File: src/rtl/capture_buffer.sv
// Captures q/qbar sample pairs during a start/stop window, counts complement violations, then drains records in order.
// Latency: a sample is stored on the edge where in_valid is seen; out_data is read straight from storage (zero cycles).
// Backpressure: out_data/out_valid are held while out_ready is low; samples arriving on a full buffer are dropped and flagged.
module capture_buffer #(
  parameter int N     = 8,
  parameter int DEPTH = 16,
  parameter int AW    = 4
) (
  input  logic             clk,
  input  logic             reset,
  input  logic             start,
  input  logic             stop,
  input  logic             in_valid,
  input  logic [N-1:0]     q,
  input  logic [N-1:0]     qbar,
  output logic [2*N-1:0]   out_data,
  output logic             out_valid,
  input  logic             out_ready,
  output logic [AW:0]      count,
  output logic             busy,
  output logic             overflow,
  output logic [15:0]      mismatch_cnt,
  output logic             done
);

  typedef enum logic [1:0] {
    S_IDLE    = 2'd0,
    S_CAPTURE = 2'd1,
    S_DRAIN   = 2'd2,
    S_DONE    = 2'd3
  } state_t;

  localparam logic [AW:0] FULL_CNT = (AW+1)'(DEPTH);

  state_t               state;
  state_t               state_nx;
  logic [2*N-1:0]       mem [DEPTH];
  logic [AW-1:0]        wr_ptr;
  logic [AW-1:0]        rd_ptr;
  logic                 full;
  logic                 sample;
  logic                 wr_en;
  logic                 pop;
  logic                 bad;

  // Per-cycle qualifiers derived from state and inputs.
  always_comb begin
    full   = (count == FULL_CNT);
    sample = (state == S_CAPTURE) && in_valid;
    wr_en  = sample && !full;
    bad    = (q != ~qbar);
    pop    = out_valid && out_ready;
  end

  assign out_valid = (state == S_DRAIN) && (count != '0);
  assign out_data  = mem[rd_ptr];
  assign busy      = (state == S_CAPTURE) || (state == S_DRAIN);
  assign done      = (state == S_DONE);

  // State register; reset abandons any window in progress without a done pulse.
  always_ff @(posedge clk) begin
    if (reset) begin
      state <= S_IDLE;
    end else begin
      state <= state_nx;
    end
  end

  // Next-state logic: window open/close, drain until empty, one-cycle DONE.
  always_comb begin
    state_nx = state;
    case (state)
      S_IDLE:    if (start) state_nx = S_CAPTURE;
      S_CAPTURE: if (stop)  state_nx = S_DRAIN;
      S_DRAIN:   if ((count == '0) || (pop && (count == (AW+1)'(1)))) state_nx = S_DONE;
      S_DONE:    state_nx = S_IDLE;
      default:   state_nx = S_IDLE;
    endcase
  end

  // Pointers, occupancy and status flags; writes and pops never coincide (different states).
  always_ff @(posedge clk) begin
    if (reset) begin
      wr_ptr       <= '0;
      rd_ptr       <= '0;
      count        <= '0;
      overflow     <= 1'b0;
      mismatch_cnt <= '0;
    end else begin
      if ((state == S_IDLE) && start) begin
        overflow     <= 1'b0;
        mismatch_cnt <= '0;
      end
      if (wr_en) begin
        wr_ptr <= wr_ptr + 1'b1;
        count  <= count + 1'b1;
      end else if (pop) begin
        rd_ptr <= rd_ptr + 1'b1;
        count  <= count - 1'b1;
      end
      if (sample && full) begin
        overflow <= 1'b1;
      end
      if (sample && bad && (mismatch_cnt != 16'hFFFF)) begin
        mismatch_cnt <= mismatch_cnt + 16'd1;
      end
    end
  end

  // Record storage; contents need no reset since count gates every read.
  always_ff @(posedge clk) begin
    if (wr_en) begin
      mem[wr_ptr] <= {q, qbar};
    end
  end

endmodule

File: config.mk
export PLATFORM = ihp-sg13g2
export DESIGN_NAME = capture_buffer
export DESIGN_NICKNAME = d
export VERILOG_FILES = /design/src/rtl/capture_buffer.sv
export SDC_FILE = /design/constraint.sdc
export NUM_CORES = 1
export LEC_CHECK = 0
export BUFFER_PORTS_ARGS = -buffer_cell sg13g2_buf_1
export CAP_MARGIN = 25
export CORE_AREA = 30 30 370 305
export CTS_CLUSTER_DIAMETER = 40
export DETAILED_ROUTE_END_ITERATION = 10
export DIE_AREA = 0 0 400 335
export PLACE_DENSITY = 0.52
export REMOVE_ABC_BUFFERS = 1
export SLEW_MARGIN = 20
export SYNTH_ARGS = -nofsm -noshare
export SYNTH_HDL_FRONTEND = slang
export SYNTH_SLANG_ARGS = --single-unit
export TNS_END_PERCENT = 30
File: constraint.sdc
create_clock -name clk -period 1.7 [get_ports clk]
set_input_delay 0.255 -clock clk [delete_from_list [all_inputs] [get_ports clk]]
set_output_delay 0.255 -clock clk [all_outputs]
set_load 0.01 [all_outputs]
==> results of run 1 <==
-- layer usage --
metal   vias up  track usage, %  wire, µm
Metal5        -               0         0
Metal2     3787            11.2     25900
Metal4        0               0       105
Metal1     4490               -         -
Metal3       39            8.49     23300
-- Yosys cell counts (3+ instances only) --
| library cell | count |
|---|---|
| sg13g2_a21oi_1 | 12 |
| sg13g2_a21oi_2 | 3 |
| sg13g2_a221oi_1 | 3 |
| sg13g2_and2_1 | 15 |
| sg13g2_buf_1 | 37 |
| sg13g2_buf_16 | 5 |
| sg13g2_buf_2 | 9 |
| sg13g2_buf_4 | 30 |
| sg13g2_buf_8 | 25 |
| sg13g2_dfrbpq_1 | 292 |
| sg13g2_inv_1 | 20 |
| sg13g2_mux2_1 | 259 |
| sg13g2_mux4_1 | 80 |
| sg13g2_nand2_1 | 16 |
| sg13g2_nand3_1 | 12 |
| sg13g2_nand4_1 | 9 |
| sg13g2_nor2_1 | 31 |
| sg13g2_nor2b_1 | 4 |
| sg13g2_nor3_1 | 5 |
| sg13g2_nor3_2 | 3 |
| sg13g2_nor4_1 | 5 |
| sg13g2_o21ai_1 | 27 |
| sg13g2_xnor2_1 | 13 |
| sg13g2_xor2_1 | 8 |
-- cell type report --
| class | count | area (µm²) |
|---|---|---|
| clock buffer | 109 | 4700 |
| tie | 292 | 2120 |
| multi-input combinational | 525 | 9620 |
| fill | 5594 | 58900 |
| inverter | 20 | 109 |
| timing repair buffer | 217 | 2310 |
| clock inverter | 35 | 265 |
| sequential | 292 | 14300 |
-- where the power goes --
group,switching [W],total [W],internal [W]
sequential,0.000113,0.00987,0.00976
clock,0.00318,0.0121,0.00892
combinational,0.000471,0.00101,0.000537
-- kinds of logic after synthesis --
kind of cell	Yosys count	synth area share, %
mux	339	30.2
flops	292	55.8
buf+inv	126	6.67
simple gates	116	4.22
compound gates	49	1.90
xor+xnor	21	1.19
other cells	1	0.0283
-- critical path, cell delays in order (launching register included) --
cell             delay [ns]
sg13g2_dfrbpq_2        0.23
sg13g2_buf_16          0.11
sg13g2_buf_16          0.09
sg13g2_buf_16          0.07
sg13g2_mux4_1          0.22
sg13g2_mux4_1          0.22
sg13g2_buf_2           0.10
-- flip-flops by register name, summed over array words and instances (netlist names), named ones only --
name and cells:
wr_ptr 4, overflow 1, mem 256, count 5
state 2, rd_ptr 4, mismatch_cnt 16
-- what timing repair did --
item / CTS / global route
pin swaps: 0 / 0
endpoints found under the setup margin: 16 / 15
gates resized for setup: 26 / 26
hold endpoints to repair: 0 / 0
setup buffers: 0 / 7
-- placed cells by master (no fill, tap or decap), types with 3 or more instances in the layout --
master and instances:
sg13g2_nand3_1 12, sg13g2_xnor2_1 13, sg13g2_buf_8 28, sg13g2_nand4_1 9, sg13g2_inv_2 17, sg13g2_tiehi 292
sg13g2_nor3_2 3, sg13g2_a21oi_2 3, sg13g2_buf_1 136, sg13g2_o21ai_1 27, sg13g2_a21oi_1 12, sg13g2_mux2_1 259
sg13g2_inv_1 30, sg13g2_and2_1 15, sg13g2_buf_16 105, sg13g2_nor2_1 31, sg13g2_buf_2 41, sg13g2_nand2_1 16
sg13g2_xor2_1 8, sg13g2_nor4_1 5, sg13g2_nor2b_1 4, sg13g2_a221oi_1 3, sg13g2_mux4_1 80, sg13g2_nor3_1 5
sg13g2_dfrbpq_1 291, sg13g2_inv_4 8, sg13g2_buf_4 16
-- stage by stage --
| stage | TNS [ns] | power [W] |
|---|---|---|
| after floorplan | -31.69 | 0.0105 |
| after global placement | -0.00186 | 0.0109 |
| after detailed placement | -0.0128 | 0.0110 |
| after CTS | -0.0815 | 0.0231 |
| after global routing | -0.415 | 0.0236 |
| final | 0 | 0.0230 |
-- worst max-delay path by stage --
stage	cells past startpoint	endpoint	startpoint	slack, ns
after floorplan	2	out_data[0]	flip-flop	-1.09
after global placement	8	mismatch_cnt[0]$_SDFFE_PP0P_	q[0]	-0.002
after detailed placement	9	mismatch_cnt[7]$_SDFFE_PP0P_	q[3]	-0.006
after CTS	5	out_data[6]	flip-flop	-0.03
after global routing	5	out_data[2]	flip-flop	-0.05
final	6	out_data[12]	flip-flop	0.08
==> results_tabular.tex, run 1 <==
\begin{tabular}{lr}
\hline
Metric & Value \\
\hline
\multicolumn{2}{l}{\textbf{Synthesis}} \\
\quad Count of yosys warnings during synthesis & 1 \\
\quad Top-area cell type share of the netlist area & 55.8\% \\
\quad Cell area after synthesis & 0.0256 mm² \\
\quad Leading cell types by total area after synthesis & sg13g2\_dfrbpq\_1 (56\%), sg13g2\_mux2\_1 (18\%), sg13g2\_mux4\_1 (12\%) \\
\quad Sequential fraction of the synthesis area & 55.8\% \\
\quad Post-synthesis cell count & 944 \\
\quad Synth Area per Inst & 27.2 µm² \\
\quad Cell type with the highest aggregate area in the netlist & sg13g2\_dfrbpq\_1 \\
\quad Flip-flop and latch count after synthesis & 292 \\
\quad Number of library cell types mapped by synthesis & 37 \\
\quad Flip-flop cell with the highest count after synthesis & sg13g2\_dfrbpq\_1 \\
\multicolumn{2}{l}{\textbf{Detailed routing}} \\
\quad DR WL/cell & 33.1 µm \\
\quad DRC & 0 \\
\quad DR vias/cell & 5.58 \\
\quad Via count & 8316 \\
\quad Drt first-iter violations & 277 \\
\quad Routed Wire Length & 49300 µm \\
\quad Remaining antenna violation count after routing & 0 \\
\quad TritonRoute pass-1 iters & 4 \\
\multicolumn{2}{l}{\textbf{Layout}} \\
\quad Non-filler cells, final & 1490 \\
\quad Area grow syn2layout & 30.4\% \\
\quad Diode insertion count for antenna repair & 0 \\
\quad Share of cells above drive strength 1 & 15.2\% \\
\quad Final core utilization & 36.2\% \\
\quad Post-route design area & 0.0334 mm² \\
\quad Final net count & 1453 \\
\multicolumn{2}{l}{\textbf{Critical path}} \\
\quad Endpoint class of the critical path & primary output \\
\quad Arr. time, crit path & 1.37 ns \\
\quad Worst-case register-to-register setup slack & 0.15 ns \\
\quad Maximum net fanout on the critical path & 8 \\
\quad Startpoint type of the worst setup path & flip-flop \\
\quad Logic depth of the worst register-to-register path & 6 \\
\quad Endpoint of the worst register-to-register path & mem[6][6]\$\_DFFE\_PP\_ \\
\quad Critical path start-end classification & reg -> out \\
\quad Reg2Reg Launch Point & state[1]\$\_SDFFE\_PP0P\_ \\
\quad Required time of the critical path & 1.44 ns \\
\multicolumn{2}{l}{\textbf{Place}} \\
\quad Port-buffer cells & 62 \\
\quad Worst slack, placed & -0.00566 ns \\
\quad Inst Count DP & 1339 \\
\quad Routability congestion estimate & 0.477 \\
\quad HPWL after DPL & 36000 µm \\
\quad Post-detailed-placement cell area & 0.0281 mm² \\
\multicolumn{2}{l}{\textbf{Clock network}} \\
\quad Clock H-tree levels & 4 \\
\quad Total CTS buffers & 83 \\
\quad Clock root buffer & sg13g2\_buf\_16 \\
\quad Clk pin slew, worst setup/hold paths & 0.02 ns \\
\quad CTS hold repair buffers & 0 \\
\quad Maximum buffer depth of the clock tree & 3 \\
\quad CTS sink cnt & 292 \\
\quad Clock latency at the later pin of the worst-skew pair & 0.33 ns \\
\quad CTS tree & done \\
\multicolumn{2}{l}{\textbf{Timing}} \\
\quad Worst Slack Setup Final & 0.0782 ns \\
\quad Fmax & 617 MHz \\
\quad Period Utilization, post-route & 95.4\% \\
\quad Max-fanout violation count & 1 \\
\quad Slew of the pin with the lowest slew margin & 0.351 ns \\
\quad Hold WS & 0.149 ns \\
\quad Hold Violations, Final & 0 \\
\quad Slew margin rel. & 86.0\% \\
\quad \# setup viols final & 0 \\
\quad Final setup skew & 0.0119 ns \\
\quad Max Transition Viols Final & 0 \\
\quad Unrepaired setup endpoints after global routing & true \\
\quad Clock period minus final worst setup slack & 1.62 ns \\
\multicolumn{2}{l}{\textbf{Run}} \\
\quad Number of maximum-capacitance constraint violations & 0 \\
\multicolumn{2}{l}{\textbf{Die}} \\
\quad Placement Rows & 72 \\
\quad \# IOs & 63 \\
\quad Standard cell core area & 0.0924 mm² \\
\quad Width of the die & 400 µm \\
\quad Initial Utilization & 27.8\% \\
\quad Die area & 0.134 mm² \\
\quad Y dimension of the die & 335 µm \\
\quad Number of well-tap cells placed & 0 \\
\multicolumn{2}{l}{\textbf{Global route}} \\
\quad Largest net degree at the start of global routing & 17 \\
\quad Tot GR Track Use & 4.86\% \\
\quad Vias in the first global route & 9366 \\
\quad Antenna violations before repair & 0 \\
\quad First-pass GRT wire length & 72700 µm \\
\quad Gr ovfl total & 0 \\
\multicolumn{2}{l}{\textbf{Power}} \\
\quad Worst IR Drop VDD & 6.53 mV \\
\quad PwrDens & 687 mW/mm² \\
\quad Reported leakage power & 3950 nW \\
\multicolumn{2}{l}{\textbf{Min path}} \\
\quad Class of the tightest hold or removal check & in -> reg \\
\quad Launch point of the worst hold path & stop \\
\quad Destination of the worst hold path & state[1]\$\_SDFFE\_PP0P\_ \\
\quad Depth of the worst hold-timing path & 3 \\
\multicolumn{2}{l}{\textbf{Status}} \\
\quad Status & finished, violations left \\
\quad Violations in the final reports & max-fanout violations \\
\hline
\end{tabular}
No activity file was read; power rests on OpenSTA's default activity.
==> inputs of run 2 (changes only) <==
--- a/config.mk
+++ b/config.mk
@@ -13,6 +13,7 @@
 export DIE_AREA = 0 0 400 335
 export PLACE_DENSITY = 0.52
 export REMOVE_ABC_BUFFERS = 1
+export SKIP_CTS_REPAIR_TIMING = 1
 export SLEW_MARGIN = 20
 export SYNTH_ARGS = -nofsm -noshare
 export SYNTH_HDL_FRONTEND = slang
==> constraint.sdc (replaced) <==
create_clock -name clk -period 1.7 [get_ports clk]
set_input_delay 0.255 -clock clk [delete_from_list [all_inputs] [get_ports clk]]
set_output_delay 0.255 -clock clk [all_outputs]
set_load 0.05 [all_outputs]
==> run 2 against run 1 <==
The run still ends with max-fanout violations unresolved; sequential power about the same; utilization about the same; global-route usage about the same; hold slack improved by 0.0031 ns; final area about the same; combinational power increased by 46%; critical path depth decreased by 1.
==> results_tabular.tex, run 2 (synthesized netlist as in run 1, its figures left out) <==
\begin{tabular}{lr}
\hline
Metric & Value \\
\hline
\multicolumn{2}{l}{\textbf{Min path}} \\
\quad Class of the tightest hold or removal check & in -> reg \\
\multicolumn{2}{l}{\textbf{Global route}} \\
\quad Vias in the first global route & 9363 (-0.032\%) \\
\quad Largest net degree at the start of global routing & 17 (unchanged) \\
\quad Antenna violations before repair & 0 (unchanged) \\
\quad First-pass GRT wire length & 73000 µm (+0.34\%) \\
\quad Tot GR Track Use & 4.85\% (-0.010 points) \\
\quad Gr ovfl total & 0 (unchanged) \\
\multicolumn{2}{l}{\textbf{Detailed routing}} \\
\quad Via count & 8253 (-0.76\%) \\
\quad DR WL/cell & 33.0 µm (-0.22\%) \\
\quad DRC & 0 (unchanged) \\
\quad Drt first-iter violations & 326 (+18\%) \\
\quad DR vias/cell & 5.60 (+0.25\%) \\
\quad TritonRoute pass-1 iters & 4 (unchanged) \\
\quad Remaining antenna violation count after routing & 0 (unchanged) \\
\quad Routed Wire Length & 48700 µm (-1.2\%) \\
\multicolumn{2}{l}{\textbf{Layout}} \\
\quad Share of cells above drive strength 1 & 14.8\% (-0.46 points) \\
\quad Final core utilization & 36.2\% (about the same) \\
\quad Final net count & 1445 (-0.55\%) \\
\quad Area grow syn2layout & 30.5\% (about the same) \\
\quad Number of flip-flops in the largest register & 256 (unchanged) \\
\quad Commonest non-fill, non-tap cell in the layout & sg13g2\_tiehi \\
\quad Biggest registers after layout & mem (256), mismatch\_cnt (16), count (5) \\
\quad Top library cells by usage in the layout, fill and taps aside & sg13g2\_tiehi (292), sg13g2\_dfrbpq\_1 (291), sg13g2\_mux2\_1 (259) \\
\quad Fill cell total of the finished layout & 5582 (-0.21\%) \\
\quad Diode insertion count for antenna repair & 0 (unchanged) \\
\quad Register containing the most flip-flops in the final layout & mem \\
\multicolumn{2}{l}{\textbf{Timing}} \\
\quad Period Utilization, post-route & 97.5\% (+2.1 points) \\
\quad Max Transition Viols Final & 0 (unchanged) \\
\quad Slew margin rel. & 84.7\% (-1.3 points) \\
\quad Max-fanout violation count & 1 (unchanged) \\
\quad Unrepaired setup endpoints after global routing & true \\
\quad \# setup viols final & 0 (unchanged) \\
\quad Hold WS & 0.152 ns (+0.00312 ns) \\
\quad Final setup skew & 0.0126 ns (+0.000713 ns) \\
\quad Slew of the pin with the lowest slew margin & 0.383 ns (+0.0324 ns) \\
\quad Hold Violations, Final & 0 (unchanged) \\
\quad Fmax & 603 MHz (-2.2\%) \\
\quad Clock period minus final worst setup slack & 1.66 ns (+0.0356 ns) \\
\multicolumn{2}{l}{\textbf{Critical path}} \\
\quad Arr. time, crit path & 1.40 ns (+0.03 ns) \\
\quad Required time of the critical path & 1.44 ns (about the same) \\
\quad Endpoint class of the critical path & primary output \\
\quad Maximum net fanout on the critical path & 8 (unchanged) \\
\quad Ordered cell list for the critical path & buf\_8, buf\_8, mux4\_1, mux4\_1, buf\_8 \\
\quad Critical path start-end classification & reg -> out \\
\quad Cell with the most instances on the worst path & sg13g2\_buf\_8 \\
\quad Logic depth of the worst register-to-register path & 6 (unchanged) \\
\quad Endpoint of the worst register-to-register path & mismatch\_cnt[0]\$\_SDFFE\_PP0P\_ \\
\quad Maximum single-stage delay on the critical path & 0.28 ns (+0.05 ns) \\
\quad Cell at the slowest stage of the critical path & sg13g2\_mux4\_1 \\
\quad Worst-case register-to-register setup slack & 0.19 ns (+0.04 ns) \\
\quad CP endpoint & out\_data[1] \\
\quad Reg2Reg Launch Point & mismatch\_cnt[4]\$\_SDFFE\_PP0P\_ \\
\quad Startpoint type of the worst setup path & flip-flop \\
\multicolumn{2}{l}{\textbf{Clock network}} \\
\quad CTS sink cnt & 292 (unchanged) \\
\quad Clk pin slew, worst setup/hold paths & 0.02 ns (about the same) \\
\quad CTS tree & done \\
\quad Total CTS buffers & 87 (+4.8\%) \\
\quad Clock root buffer & sg13g2\_buf\_16 \\
\quad Clock latency at the later pin of the worst-skew pair & 0.32 ns (about the same) \\
\quad Clock H-tree levels & 4 (unchanged) \\
\quad Maximum buffer depth of the clock tree & 3 (unchanged) \\
\multicolumn{2}{l}{\textbf{Die}} \\
\quad Placement Rows & 72 (unchanged) \\
\quad Die area & 0.134 mm² (unchanged) \\
\quad Standard cell core area & 0.0924 mm² (unchanged) \\
\quad Number of well-tap cells placed & 0 (unchanged) \\
\quad Width of the die & 400 µm (unchanged) \\
\quad Initial Utilization & 27.8\% (unchanged) \\
\quad \# IOs & 63 (unchanged) \\
\quad Y dimension of the die & 335 µm (unchanged) \\
\multicolumn{2}{l}{\textbf{Place}} \\
\quad HPWL after DPL & 35800 µm (-0.44\%) \\
\quad Routability congestion estimate & 0.478 (+0.25\%) \\
\quad Port-buffer cells & 62 (unchanged) \\
\multicolumn{2}{l}{\textbf{Run}} \\
\quad Number of maximum-capacitance constraint violations & 0 (unchanged) \\
\multicolumn{2}{l}{\textbf{Power}} \\
\quad Reported leakage power & 3950 nW (about the same) \\
\quad Worst IR Drop VDD & 15.1 mV (+130\%) \\
\quad PwrDens & 704 mW/mm² (+2.4\%) \\
\multicolumn{2}{l}{\textbf{Status}} \\
\quad Violations in the final reports & max-fanout violations \\
\quad Status & finished, violations left \\
\hline
\end{tabular}
[run 2: cell count changes in the layout (fill, tap and decap cells not counted)]
cell / delta
sg13g2_buf_1: -7
sg13g2_buf_16: -3
sg13g2_buf_2: -17
sg13g2_buf_4: -3
sg13g2_buf_8: +19
sg13g2_inv_1: +1
sg13g2_inv_2: -3
sg13g2_inv_4: -2
[run 2: worst min path at each step]
stage | startpoint | cells past startpoint | end | slack, ns
2_1_floorplan | mem[4][0]$_DFFE_PP_ | 1 | mem[4][0]$_DFFE_PP_ | 0.30
3_3_place_gp | overflow$_SDFFE_PP0P_ | 2 | overflow$_SDFFE_PP0P_ | 0.30
3_5_place_dp | overflow$_SDFFE_PP0P_ | 2 | overflow$_SDFFE_PP0P_ | 0.31
4_1_cts | stop | 3 | state[1]$_SDFFE_PP0P_ | 0.11
5_1_grt | stop | 3 | state[1]$_SDFFE_PP0P_ | 0.12
6_report | stop | 3 | state[1]$_SDFFE_PP0P_ | 0.15
[run 2: layer usage]
metal | track usage, % | vias up | routed length [µm]
Metal3 | 8.37 | 43 | 23000
Metal2 | 11.3 | 3742 | 25500
Metal1 | - | 4468 | -
Metal4 | 0.00313 | 0 | 225
Metal5 | 0 | - | 0
[run 2: metrics by stage]
step / std cells / TNS [ns] / cell area (µm²) / total power [W] / worst slack [ns]
5_1_grt: 1475 / -0.438 / 33500 / 0.0241 / -0.0585
2_1_floorplan: 1129 / -33.52 / 26200 / 0.0107 / -1.21
4_1_cts: 1475 / -1.67 / 33300 / 0.0237 / -0.181
3_3_place_gp: 1334 / 0 / 28300 / 0.0114 / 0.00918
6_report: 1475 / 0 / 33500 / 0.0236 / 0.0425
3_5_place_dp: 1334 / -0.104 / 28300 / 0.0114 / -0.0298
[run 2: layout make-up]
type	count	area, µm²	share of cell area, %
Sequential cell	292	14300	42.8
Multi-Input combinational cell	525	9620	28.8
Clock buffer	110	4770	14.3
Timing Repair Buffer	205	2310	6.89
Tie cell	292	2120	6.33
Clock inverter	31	227	0.678
Inverter	20	109	0.325
[run 2: report_power, final]
part / switching [W] / total, W / internal [W]
sequential: 0.000110 / 0.00987 / 0.00976
clock: 0.00318 / 0.0122 / 0.00903
combinational: 0.000735 / 0.00147 / 0.000736
total: 0.00403 / 0.0236 / 0.0195
[run 2: critical path: cells and delay by family, from the launching register on]
kind | cells | cell delay [ns]
buffers and inverters | 3 | 0.35
muxes | 2 | 0.53
DFF | 1 | 0.20
==> inputs of run 3 (changes only) <==
--- a/config.mk
+++ b/config.mk
@@ -11,6 +11,7 @@
 export CTS_CLUSTER_DIAMETER = 40
 export DETAILED_ROUTE_END_ITERATION = 10
 export DIE_AREA = 0 0 400 335
+export GPL_TIMING_DRIVEN = 0
 export PLACE_DENSITY = 0.52
 export REMOVE_ABC_BUFFERS = 1
 export SKIP_CTS_REPAIR_TIMING = 1
==> run 3 against run 2 <==
The run ends with max-fanout violations, negative setup slack unresolved; critical path depth grew 1; count of clock-buffer cells in the layout decreased by 2; register-to-register slack worse by 0.08 ns; clock power hardly changed; largest cell class unchanged.
==> results_tabular.tex, run 3 (synthesized netlist as in run 1, its figures left out) <==
\begin{tabular}{lr}
\hline
Metric & Value \\
\hline
\multicolumn{2}{l}{\textbf{Status}} \\
\quad Status & finished, violations left \\
\quad Violations in the final reports & max-fanout violations, negative setup slack \\
\multicolumn{2}{l}{\textbf{Die}} \\
\quad Standard cell core area & 0.0924 mm² (unchanged) \\
\quad Placement Rows & 72 (unchanged) \\
\quad Initial Utilization & 27.8\% (unchanged) \\
\quad Die area & 0.134 mm² (unchanged) \\
\quad Number of well-tap cells placed & 0 (unchanged) \\
\quad \# IOs & 63 (unchanged) \\
\quad Width of the die & 400 µm (unchanged) \\
\quad Y dimension of the die & 335 µm (unchanged) \\
\multicolumn{2}{l}{\textbf{Timing}} \\
\quad Clock period minus final worst setup slack & 1.70 ns (+0.0467 ns) \\
\quad Max Transition Viols Final & 0 (unchanged) \\
\quad Final total negative setup slack & -0.00416 ns (-0.00416 ns) \\
\quad Period Utilization, post-route & 100\% (+2.7 points) \\
\quad Unrepaired setup endpoints after global routing & true \\
\quad Fmax & 587 MHz (-2.7\%) \\
\quad Slew margin rel. & 83.3\% (-1.5 points) \\
\quad Worst Slack Setup Final & -0.00416 ns (-0.0467 ns) \\
\quad Max-fanout violation count & 1 (unchanged) \\
\quad Slew of the pin with the lowest slew margin & 0.419 ns (+0.0365 ns) \\
\quad \# setup viols final & 1 (+1) \\
\quad Final setup skew & 0.00770 ns (-0.00487 ns) \\
\quad Hold Violations, Final & 0 (unchanged) \\
\multicolumn{2}{l}{\textbf{Power}} \\
\quad Power after layout & 0.0233 W (-1.3\%) \\
\quad P\_int & 0.0193 W (-1.3\%) \\
\quad Switching Share & 17.1\% (+0.042 points) \\
\quad Fraction of power consumed by sequential logic & 42.4\% (+0.5 points) \\
\quad Reported leakage power & 3960 nW (+0.10\%) \\
\quad Clock share of power & 51.7\% (-0.2 points) \\
\quad PwrDens & 695 mW/mm² (-1.3\%) \\
\quad Sw power & 0.00399 W (-1.0\%) \\
\quad Logic pwr share & 5.8\% (-0.4 points) \\
\quad Worst IR Drop VDD & 16.8 mV (+11\%) \\
\multicolumn{2}{l}{\textbf{Layout}} \\
\quad Register containing the most flip-flops in the final layout & mem \\
\quad Non-filler cells, final & 1477 (+0.14\%) \\
\quad Number of flip-flops in the largest register & 256 (unchanged) \\
\quad Commonest non-fill, non-tap cell in the layout & sg13g2\_tiehi \\
\quad Diode insertion count for antenna repair & 0 (unchanged) \\
\quad Top library cells by usage in the layout, fill and taps aside & sg13g2\_tiehi (292), sg13g2\_dfrbpq\_1 (290), sg13g2\_mux2\_1 (259) \\
\quad Final net count & 1441 (-0.28\%) \\
\quad Share of cells above drive strength 1 & 15.8\% (+1.1 points) \\
\quad Fill cell total of the finished layout & 5579 (-0.054\%) \\
\quad Biggest registers after layout & mem (256), mismatch\_cnt (16), count (5) \\
\quad Area grow syn2layout & 30.5\% (about the same) \\
\multicolumn{2}{l}{\textbf{Clock network}} \\
\quad Maximum buffer depth of the clock tree & 3 (unchanged) \\
\quad Clock H-tree levels & 4 (unchanged) \\
\quad CTS sink cnt & 292 (unchanged) \\
\quad CTS tree & done \\
\quad Clk pin slew, worst setup/hold paths & 0.02 ns (about the same) \\
\quad Clock latency at the later pin of the worst-skew pair & 0.32 ns (about the same) \\
\quad Clock root buffer & sg13g2\_buf\_16 \\
\quad Total CTS buffers & 94 (+8.0\%) \\
\multicolumn{2}{l}{\textbf{Detailed routing}} \\
\quad Metal2 Routed Length & 30100 µm (+18\%) \\
\quad Via count & 8490 (+2.9\%) \\
\quad Routed Wire Length & 52100 µm (+6.9\%) \\
\quad DR vias/cell & 5.75 (+2.7\%) \\
\quad Metal4 wire length & 440 µm (+96\%) \\
\quad DRC & 0 (unchanged) \\
\quad Drt first-iter violations & 349 (+7.1\%) \\
\quad DR WL/cell & 35.3 µm (+6.8\%) \\
\quad TritonRoute pass-1 iters & 4 (unchanged) \\
\quad Length of routed Metal3 wiring & 21600 µm (-6.2\%) \\
\quad Remaining antenna violation count after routing & 0 (unchanged) \\
\multicolumn{2}{l}{\textbf{Place}} \\
\quad Inst Count DP & 1295 (-2.9\%) \\
\quad HPWL after DPL & 36100 µm (+0.72\%) \\
\quad Port-buffer cells & 62 (unchanged) \\
\quad Routability congestion estimate & 0.476 (-0.36\%) \\
\multicolumn{2}{l}{\textbf{Global route}} \\
\quad First-pass GRT wire length & 75800 µm (+3.8\%) \\
\quad Antenna violations before repair & 0 (unchanged) \\
\quad Vias in the first global route & 9183 (-1.9\%) \\
\quad Gr ovfl total & 0 (unchanged) \\
\quad Tot GR Track Use & 5.08\% (+0.23 points) \\
\quad Largest net degree at the start of global routing & 17 (unchanged) \\
\multicolumn{2}{l}{\textbf{Critical path}} \\
\quad Cell at the slowest stage of the critical path & sg13g2\_mux4\_1 \\
\quad Family with the most delay on the worst path & multiplexers \\
\quad Critical path start-end classification & reg -> out \\
\quad Startpoint type of the worst setup path & flip-flop \\
\quad Ordered cell list for the critical path & buf\_8, buf\_16, buf\_16, mux4\_1, mux4\_1, buf\_8 \\
\quad Endpoint class of the critical path & primary output \\
\quad Maximum net fanout on the critical path & 8 (unchanged) \\
\quad Required time of the critical path & 1.44 ns (about the same) \\
\quad Arr. time, crit path & 1.45 ns (+0.05 ns) \\
\quad Total buffers and inverters traversed by the critical path & 4 (+1) \\
\quad Maximum single-stage delay on the critical path & 0.28 ns (about the same) \\
\multicolumn{2}{l}{\textbf{Min path}} \\
\quad Class of the tightest hold or removal check & in -> reg \\
\multicolumn{2}{l}{\textbf{Run}} \\
\quad Number of maximum-capacitance constraint violations & 0 (unchanged) \\
\hline
\end{tabular}
run 3: cell types whose count changed in the layout (fill, tap and decap cells not counted), sizes merged:
cell,previous run,this run
buf,315,302
inv,51,66
run 3: final timing paths:
check | from | end | slack [ns] | cells after the start
max | flip-flop | out_data[13] | -0.004 | 6
max reg2reg | state[0]$_SDFFE_PP0P_ | mem[12][4]$_DFFE_PP_ | 0.11 | 6
min reg2reg | overflow$_SDFFE_PP0P_ | overflow$_SDFFE_PP0P_ | 0.30 | 2
min | stop | state[1]$_SDFFE_PP0P_ | 0.14 | 3
run 3: metal layers:
layer	GRT usage, %	vias to the layer above	part of all wire, %
Metal1	-	4481	-
Metal2	13.1	3934	58
Metal3	7.68	75	41
Metal4	0.0626	0	0.84
Metal5	0	-	0
run 3: worst register-to-register path, delay by kind of cell (launching register included):
kind	cells	stage delay, ns
flops	1	0.19
compound gates	1	0.23
simple gates	2	0.44
buf+inv	2	0.41
mux	1	0.21
run 3: power by group through the flow:
stage	Combinational [W]	Clock (W)	Sequential, W
2_1_floorplan	0.000831	0	0.00991
3_3_place_gp	0.00114	0	0.00994
3_5_place_dp	0.00118	0	0.00994
4_1_cts	0.00119	0.0121	0.00987
5_1_grt	0.00145	0.0125	0.00989
6_report	0.00135	0.0120	0.00987
run 3: area by class of cell:
type                            instances  area, µm²  share of cell area [%]
Clock inverter                         46        321                   0.959
Multi-Input combinational cell        525       9660                    28.8
Clock buffer                          108       4660                    13.9
Inverter                               20        109                   0.325
Sequential cell                       292      14300                    42.7
Tie cell                              292       2120                    6.33
Timing Repair Buffer                  194       2300                    6.88
run 3: stage by stage:
stage / area (µm²) / worst slack, ns / hold WS [ns] / utilization (%)
after floorplan: 26200 / -1.21 / 0.299 / -
after global placement: 26600 / -2.38 / 0.297 / 28.8
final: 33500 / -0.00416 / 0.143 / 36.2
after CTS: 32300 / -1.00 / 0.0913 / 35.0
after global routing: 33500 / -0.0856 / 0.102 / 36.2
after detailed placement: 27400 / -0.751 / 0.300 / 29.6
